--- config.mk ---
export PLATFORM = asap7
export DESIGN_NAME = forth_imem_loader
export DESIGN_NICKNAME = d
export VERILOG_FILES = /design/src/rtl/forth_imem_loader_pkg.sv /design/src/rtl/forth_gap_timer.sv /design/src/rtl/forth_imem_loader.sv
export SDC_FILE = /design/constraint.sdc
export NUM_CORES = 1
export LEC_CHECK = 0
export BUFFER_PORTS_ARGS = -buffer_cell BUFx2_ASAP7_75t_R
export CAP_MARGIN = 0
export CORE_MARGIN = 1.2
export CORE_UTILIZATION = 38
export CORNER = TC
export CTS_CLUSTER_DIAMETER = 5
export DETAILED_ROUTE_END_ITERATION = 7
export GPL_TIMING_DRIVEN = 1
export PLACE_DENSITY = 0.6
export SYNTH_ARGS = -nofsm -noshare
export SYNTH_HDL_FRONTEND = slang
export SYNTH_SLANG_ARGS = --single-unit
--- constraint.sdc ---
# times in ps, capacitances in fF
create_clock -name clk -period 610 [get_ports clk]
set_clock_uncertainty 10 [all_clocks]
set_input_delay 61 -clock clk [delete_from_list [all_inputs] [get_ports clk]]
set_output_delay 61 -clock clk [all_outputs]
set_load 2 [all_outputs]
--- src/rtl/forth_imem_loader_pkg.sv ---
// Shared constants and FSM state type for the instruction-memory boot loader.
// Pure declarations: no latency, no flow control.
package forth_imem_loader_pkg;

    localparam logic [7:0] SYNC_BYTE   = 8'hA5;
    localparam int         INSTR_WIDTH = 16;

    typedef enum logic [2:0] {
        ST_IDLE,
        ST_LEN_LO,
        ST_LEN_HI,
        ST_DATA_LO,
        ST_DATA_HI,
        ST_CSUM
    } load_state_t;

endpackage

--- src/rtl/forth_gap_timer.sv ---
// Inter-byte gap timer: reloads on every accepted byte; expire is asserted on the last idle clock.
// Combinational expire output; it never stalls anything.
module forth_gap_timer #(
    parameter int TIMEOUT_CYCLES = 1000000
) (
    input  logic clk,
    input  logic reset,
    input  logic load,
    input  logic run,
    output logic expire
);

    localparam int CW = $clog2(TIMEOUT_CYCLES + 1);

    logic [CW-1:0] count;

    always_ff @(posedge clk) begin
        if (reset) begin
            count <= '0;
        end else if (load) begin
            count <= CW'(TIMEOUT_CYCLES);
        end else if (count != '0) begin
            count <= count - 1'b1;
        end
    end

    // A count of 1 with no byte this clock means this is the TIMEOUT_CYCLES-th idle clock.
    assign expire = run && !load && (count == CW'(1));

endmodule

--- src/rtl/forth_imem_loader.sv ---
// Framed serial image loader: writes words to instruction RAM and holds the core in reset until a good image lands.
// Writes and flags are registered one cycle after the causing byte; rx_ready is always high out of reset.
module forth_imem_loader
    import forth_imem_loader_pkg::*;
#(
    parameter int IADDR_WIDTH    = 10,
    parameter int TIMEOUT_CYCLES = 1000000
) (
    input  logic                   clk,
    input  logic                   reset,
    input  logic [7:0]             rx_data,
    input  logic                   rx_valid,
    output logic                   rx_ready,
    output logic [IADDR_WIDTH-1:0] imem_waddr,
    output logic [INSTR_WIDTH-1:0] imem_wdata,
    output logic                   imem_we,
    output logic                   core_reset,
    output logic                   load_done,
    output logic                   load_err
);

    localparam logic [16:0] MAX_WORDS = 17'(1) << IADDR_WIDTH;

    load_state_t            state, state_n;
    logic [IADDR_WIDTH-1:0] word_addr, word_addr_n;
    logic [15:0]            words_left, words_left_n;
    logic [7:0]             len_lo, len_lo_n;
    logic [7:0]             lo_byte, lo_byte_n;
    logic [7:0]             sum, sum_n;
    logic [IADDR_WIDTH-1:0] imem_waddr_n;
    logic [INSTR_WIDTH-1:0] imem_wdata_n;
    logic                   imem_we_n, core_reset_n, load_done_n, load_err_n;

    logic        take;
    logic        expire;
    logic [7:0]  sum_next;
    logic [15:0] len;

    assign take     = rx_valid && rx_ready;
    assign sum_next = sum + rx_data;
    assign len      = {rx_data, len_lo};

    forth_gap_timer #(
        .TIMEOUT_CYCLES(TIMEOUT_CYCLES)
    ) u_gap_timer (
        .clk   (clk),
        .reset (reset),
        .load  (take),
        .run   (state != ST_IDLE),
        .expire(expire)
    );

    always_ff @(posedge clk) begin
        if (reset) begin
            state      <= ST_IDLE;
            rx_ready   <= 1'b0;
            imem_we    <= 1'b0;
            imem_waddr <= '0;
            imem_wdata <= '0;
            core_reset <= 1'b1;
            load_done  <= 1'b0;
            load_err   <= 1'b0;
            word_addr  <= '0;
            words_left <= '0;
            len_lo     <= '0;
            lo_byte    <= '0;
            sum        <= '0;
        end else begin
            state      <= state_n;
            rx_ready   <= 1'b1;
            imem_we    <= imem_we_n;
            imem_waddr <= imem_waddr_n;
            imem_wdata <= imem_wdata_n;
            core_reset <= core_reset_n;
            load_done  <= load_done_n;
            load_err   <= load_err_n;
            word_addr  <= word_addr_n;
            words_left <= words_left_n;
            len_lo     <= len_lo_n;
            lo_byte    <= lo_byte_n;
            sum        <= sum_n;
        end
    end

    always_comb begin
        state_n      = state;
        imem_we_n    = 1'b0;
        imem_waddr_n = imem_waddr;
        imem_wdata_n = imem_wdata;
        core_reset_n = core_reset;
        load_done_n  = load_done;
        load_err_n   = load_err;
        word_addr_n  = word_addr;
        words_left_n = words_left;
        len_lo_n     = len_lo;
        lo_byte_n    = lo_byte;
        sum_n        = sum;

        if (take) begin
            unique case (state)
                ST_IDLE: begin
                    if (rx_data == SYNC_BYTE) begin
                        state_n      = ST_LEN_LO;
                        load_done_n  = 1'b0;
                        load_err_n   = 1'b0;
                        core_reset_n = 1'b1;
                        sum_n        = '0;
                        word_addr_n  = '0;
                    end
                end
                ST_LEN_LO: begin
                    len_lo_n = rx_data;
                    sum_n    = sum_next;
                    state_n  = ST_LEN_HI;
                end
                ST_LEN_HI: begin
                    sum_n        = sum_next;
                    words_left_n = len;
                    if ({1'b0, len} > MAX_WORDS) begin
                        load_err_n = 1'b1;
                        state_n    = ST_IDLE;
                    end else if (len == 16'd0) begin
                        state_n = ST_CSUM;
                    end else begin
                        state_n = ST_DATA_LO;
                    end
                end
                ST_DATA_LO: begin
                    lo_byte_n = rx_data;
                    sum_n     = sum_next;
                    state_n   = ST_DATA_HI;
                end
                ST_DATA_HI: begin
                    sum_n        = sum_next;
                    imem_we_n    = 1'b1;
                    imem_waddr_n = word_addr;
                    imem_wdata_n = {rx_data, lo_byte};
                    word_addr_n  = word_addr + 1'b1;
                    words_left_n = words_left - 1'b1;
                    state_n      = (words_left == 16'd1) ? ST_CSUM : ST_DATA_LO;
                end
                ST_CSUM: begin
                    if (sum_next == 8'h00) begin
                        load_done_n  = 1'b1;
                        core_reset_n = 1'b0;
                    end else begin
                        load_err_n = 1'b1;
                    end
                    state_n = ST_IDLE;
                end
                default: state_n = ST_IDLE;
            endcase
        end else if (expire) begin
            load_err_n = 1'b1;
            state_n    = ST_IDLE;
        end
    end

endmodule

==> results of run 1 <==
==> area by class of cell <==
type,count,area (um2),area share (%)
Timing Repair Buffer,42,3.08,3.66
Clock inverter,5,0.729,0.867
Tap cell,104,3.03,3.61
Sequential cell,104,30.3,36.1
Multi-Input combinational cell,398,41.6,49.5
Clock buffer,11,1.56,1.85
Inverter,86,3.78,4.49
==> cells by family (layout without fill, tap and decap cells) <==
group | Yosys count | after routing
flops | 104 | 104
compound gates | 190 | 190
buf+inv | 125 | 144
fa+ha+maj | 4 | 4
simple gates | 180 | 180
xor+xnor | 24 | 24
==> metal layers <==
| layer | wire, um | share of wire [%] | global-route usage [%] |
|---|---|---|---|
| M2 | 628 | 41 | 14.9 |
| M3 | 782 | 50 | 14.0 |
| M4 | 97 | 6.3 | 2.00 |
| M5 | 41 | 2.6 | 1.68 |
| M6 | 0 | 0 | 0 |
| M7 | 0 | 0 | 0 |
==> power by group through the flow <==
stage	clock network, uW	registers [uW]	logic [uW]
after floorplan	0	231	64.4
after global placement	0	233	69.0
after detailed placement	0	233	69.5
after CTS	131	224	69.9
after global routing	138	225	72.5
final	129	224	69.6
==> registers in the layout, indices dropped and copies added (netlist names) <==
name / cells
load_done: 1
imem_wdata: 16
rx_ready: 1
word_addr: 10
core_reset: 1
sum: 8
len_lo: 8
load_err: 1
imem_waddr: 10
imem_we: 1
state: 3
words_left: 16
u_gap_timer.count: 20
lo_byte: 8
==> metrics by stage <==
step	instance area (um2)	hold slack [ps]	instances	setup WS, ps	utilization [%]
after floorplan	78.6	49.7	627	200	-
after global placement	81.8	52.6	734	179	40.7
after detailed placement	81.8	52.6	734	171	40.7
after CTS	84.1	20.3	750	170	41.9
after global routing	84.1	21.2	750	155	41.9
final	84.1	25.3	750	168	41.9
==> worst paths after layout <==
path | from | endpoint | slack (ps) | depth (start not counted)
max reg2reg | state[0]$_SDFFE_PP0P_ | word_addr[9]$_SDFFE_PP0P_ | 168 | 8
min | reset | sum[3]$_SDFFE_PP0P_ | 25 | 2
min reg2reg | word_addr[0]$_SDFFE_PP0P_ | word_addr[0]$_SDFFE_PP0P_ | 52 | 1
max | state[0]$_SDFFE_PP0P_ | word_addr[9]$_SDFFE_PP0P_ | 168 | 8
==> Yosys cell counts (9+ instances only) <==
library cell	n
OAI21x1	9
AND3x1	34
NOR2x1	23
XNOR2x2	20
INVx1	86
NAND2x1	39
AND4x1	18
AND2x2	39
DFFHQNx1	104
OA211x2	49
OA21x2	37
AOI21x1	12
AO21x1	61
BUFx2	37
==> worst reg2reg max path, delay by kind of cell (launching register included) <==
| family | cells | stage delay [ps] |
|---|---|---|
| flip-flops | 1 | 84 |
| XOR/XNOR | 1 | 17 |
| AND/OR/NAND/NOR | 6 | 289 |
| AO/OA/AOI/OAI | 1 | 36 |
==> flow_metrics.tcl, run 1 <==
set metrics [dict create \
    clkLatencyLatePin_ps 69 \
    rsz0062_at_grt "no" \
    power_frac_seq_pct 53.0 \
    layout-drive-gt1-share_pct 33.9 \
    cts_resized 0 \
    slowest_delay_ps 84 \
    antenna_left 0 \
    ctsHoldBuffers 0 \
    gr-total-overflow 0 \
    synthSimpleGateAreaFrac_pct 21.0 \
    critPathKind "flip-flop to flip-flop" \
    synth.area.top_cells "DFFHQNx1 (39%), OA211x2 (7.3%), AO21x1 (6.8%)" \
    p_leak_uw 0.0820 \
    synth_compound_area_share_pct 26.2 \
    min_period_over_period_pct 72.5 \
    grt_usage_pct 6.72 \
    cp.arrival_ps 493 \
    portBuffers 41 \
    post_synth_fa_ha_maj_area_fraction_pct 0.760 \
    core_area_um2 201 \
    cts_setup_buffers 0 \
    drc 0 \
    syn_nets 639 \
    vdd_ir_drop_max_mv 1.67 \
    crit_fanout 11 \
    synthesis.area_um2 78.6 \
    end_kind "flip-flop" \
    postSynthCellCount 627 \
    num_vias 5469 \
    cp_data_required_time_ps 661 \
    power.total_uw 423 \
    p_sw_uw 116 \
    die_w_um 16.8 \
    start_kind "flip-flop" \
    grt_start_max_net_pins 72 \
    crit_chain "AND2x2 > NAND2x1 > OAI21x1 > OR4x1 > OR4x2 > OR5x1 > XNOR2x1 > AND2x4" \
    min_period_ps 442 \
    p_clk_share_pct 30.5 \
    hold_class "input pin to flip-flop" \
    crit_family "simple AND/OR/NAND/NOR gates" \
    ios 42 \
    grt_pass1_wl_mm 2.47 \
    area_growth_pct 6.97 \
    root_buffer "BUFx4" \
    synth_cell_types 37 \
    synth_comb_area_leader "compound AO/OA/AOI/OAI gates" \
    start_util_pct 39.1 \
    final-setup-viol-count 0 \
    antenna_cells 0 \
    yosysWarnings 1 \
    tightest_slew_ps 225 \
    syn_avg_cell_area_um2 0.125 \
    synth_top_area_cell "DFFHQNx1" \
    finalMaxSlewViolations 0 \
    place.gp.congestion 0.540 \
    clkTransAtPathRegs_ps 31 \
    synth_xor_area_share_pct 4.91 \
    power_density_mw_per_mm2 5020 \
    outcome "complete, no violations" \
    clock-sinks 104 \
    critical-path-slowest-cell "DFFHQNx1" \
    dp_hpwl_mm 1.07 \
    synth-seq-cells 104 \
    ys.flop_type "DFFHQNx1" \
    vias_per_cell 7.29 \
    wire_per_inst_um 2.07 \
    ys_seq_area_share_pct 38.6 \
    path_buf_inv 0 \
    finalWirelength_mm 1.55 \
    fillers 958 \
    netSwitchingFraction_pct 27.4 \
    clockBufferDepth 2 \
    layout_common_cells "DFFHQNx1 (104), INVx1 (85), AO21x1 (61), OA211x2 (49), BUFx2 (41)" \
    max_freq_mhz 2260 \
    cts_made_buffers 9 \
    maxSlewHeadroom_pct 29.8 \
    die_h_um 16.8 \
    synthArstFlopShare_pct 0 \
    fin_setup_tns_ps 0 \
    grt_pass1_vias 5020 \
    cts_tree "done" \
    layout_commonest_cell "DFFHQNx1" \
    drtIter0Drc 103 \
    fin_nets 653 \
    power.internal_uw 306 \
    hold_viol 0 \
    htree_levels 3 \
    comb_power_share_pct 16.5 \
    dieArea_um2 282 \
    netlist.area_leader.share_pct 38.6 \
    maxCapViolCount 0 \
    fp-row-count 52 \
    drt-pass1-iter-count 4 \
]
No activity file was read; power rests on OpenSTA's default activity.
==> run 2, diff against run 1 <==
PLACE_DENSITY = 0.61   (was 0.6)
clock period = 375 ps   (was 610 ps; I/O delays follow)
==> run 2 against run 1 <==
The run now ends with setup timing unresolved; die area did not move; register-to-register slack lost 170 ps; via count is 3.1% higher; routed wire length up 3.7%; combinational power increased by 74%; sequential power is 62% higher; global-route usage increased by 0.28 points; non-clock buffer count grew 40; critical path depth increased by 3; worst setup slack got worse by 170 ps; highest routed layer unchanged.
==> flow_metrics.tcl, run 2 (synthesis gave the netlist of run 1 again) <==
set metrics [dict create \
    area_growth_pct 10.9 \
    num_vias 5639 \
    antenna_left 0 \
    root_buffer "BUFx4" \
    crit_fanout 2 \
    die_h_um 16.8 \
    cp_data_required_time_ps 422 \
    finalWirelength_mm 1.61 \
    regMostFlops "u_gap_timer.count" \
    clock-sinks 104 \
    rr_worst_depth 11 \
    die_w_um 16.8 \
    layout_common_cells "DFFHQNx1 (104), INVx1 (85), AO21x1 (61), OA211x2 (49), BUFx2 (43)" \
    place.gp.congestion 0.553 \
    ios 42 \
    drc 0 \
    clkTransAtPathRegs_ps 31 \
    vias_per_cell 7.14 \
    maxSlewHeadroom_pct 58.3 \
    fp-row-count 52 \
    crit_chain "INVx1 > AND2x2 > FAx1 > INVx1 > MAJx2 > MAJx2 > XOR2x2 > OR5x1 > OR5x1 > NAND2x1 > OA21x2" \
    start_kind "flip-flop" \
    outcome "finished with violations" \
    power_density_mw_per_mm2 7600 \
    hold_viol 0 \
    biggestRegsByFlops "u_gap_timer.count: 20 flops, imem_wdata: 16 flops, words_left: 16 flops" \
    cp.arrival_ps 425 \
    fin_nets 693 \
    m2_usage_pct 15.8 \
    hold_depth 4 \
    portBuffers 41 \
    grt_start_max_net_pins 35 \
    route.m4.wl_um 97 \
    start_util_pct 39.1 \
    violations "setup timing" \
    slowest_delay_ps 60 \
    htree_levels 3 \
    m3_usage_pct 14.6 \
    vdd_ir_drop_max_mv 2.36 \
    use_m4_pct 1.73 \
    min_period_over_period_pct 101 \
    wire_per_inst_um 2.04 \
    min_period_ps 378 \
    grt_pass1_vias 5277 \
    drt-pass1-iter-count 4 \
    place_area_um2 84.9 \
    path_buf_inv 2 \
    maxCapViolCount 0 \
    final-setup-viol-count 1 \
    max_freq_mhz 2650 \
    p_leak_uw 0.0881 \
    cts_tree "done" \
    clockBufferDepth 2 \
    dp_hpwl_mm 1.17 \
    critPathKind "flip-flop to flip-flop" \
    core_area_um2 201 \
    layout-drive-gt1-share_pct 37.8 \
    fin_setup_tns_ps -2.83 \
    critical-path-slowest-cell "DFFHQNx1" \
    antenna_cells 0 \
    clkLatencyLatePin_ps 68 \
    largest_register_ffs 20 \
    dr_wl_m3_um 819 \
    grt_busiest_layer "M2" \
    gr-total-overflow 0 \
    finalMaxSlewViolations 0 \
    hold_class "input pin to flip-flop" \
    tightest_slew_ps 133 \
    fillers 1006 \
    crit_cells 11 \
    postLayoutSetupSlackWorst_ps -2.83 \
    end_kind "flip-flop" \
    grt_usage_pct 6.99 \
    rsz0062_at_grt "yes" \
    final_area_um2 87.2 \
    dieArea_um2 282 \
    cts_resized 0 \
    grt_pass1_wl_mm 2.59 \
    crit_family "simple AND/OR/NAND/NOR gates" \
    wl_m2_um 656 \
    layout_commonest_cell "DFFHQNx1" \
    drtIter0Drc 123 \
    cts_made_buffers 9 \
]
run 2: path summary, 6_finish.rpt:
path | from | endpoint | slack, ps
max | sum[0]$_SDFFE_PP0P_ | core_reset$_SDFFE_PP1P_ | -3
min | reset | sum[6]$_SDFFE_PP0P_ | 12
max reg2reg | sum[0]$_SDFFE_PP0P_ | core_reset$_SDFFE_PP1P_ | -3
min reg2reg | word_addr[0]$_SDFFE_PP0P_ | word_addr[0]$_SDFFE_PP0P_ | 52
run 2: timing repair:
item,in CTS,in global routing
setup endpoints to repair,2,3
setup buffers,3,1
hold buffers,2,0
hold endpoints to repair,3,0
pin swaps,3,0
run 2: cell type report:
cell class	count	area (um2)	share of cell area, %
Multi-Input combinational cell	398	41.6	47.7
Sequential cell	104	30.3	34.8
Tap cell	104	3.03	3.48
Inverter	86	3.78	4.33
Clock buffer	11	1.15	1.32
Clock inverter	5	0.671	0.769
Timing Repair Buffer	82	6.66	7.64
run 2: power breakdown:
| part | internal [uW] | switching (uW) |
|---|---|---|
| Clock | 61.0 | 118 |
| Sequential | 349 | 14.0 |
| Combinational | 64.9 | 56.1 |
run 2: per-layer routing:
metal  part of all wire (%)  vias up
M2                       41     3119
M4                      6.0       40
M7                        0        -
M3                       51      225
M6                        0        0
M1                        -     2255
M5                      2.1        0
run 2: metrics by stage:
stage                     utilization (%)  hold WS [ps]  worst slack, ps  cells  power [uW]
after detailed placement             42.3          52.4            -12.5    768         499
final                                43.4          12.3            -2.83    790         663
after global routing                 43.4          9.19            -16.2    790         682
after global placement               42.3          51.4            -4.24    768         497
after CTS                            43.4          8.01            -3.49    789         666
after floorplan                         -          37.9            -10.0    627         481
run 2: worst register-to-register path, stage delays in order (launching register included):
cell	delay, ps
DFFHQNx1	60
INVx1	14
AND2x2	25
FAx1	27
INVx1	14
MAJx2	30
MAJx2	29
XOR2x2	28
OR5x1	43
OR5x1	46
NAND2x1	20
OA21x2	24
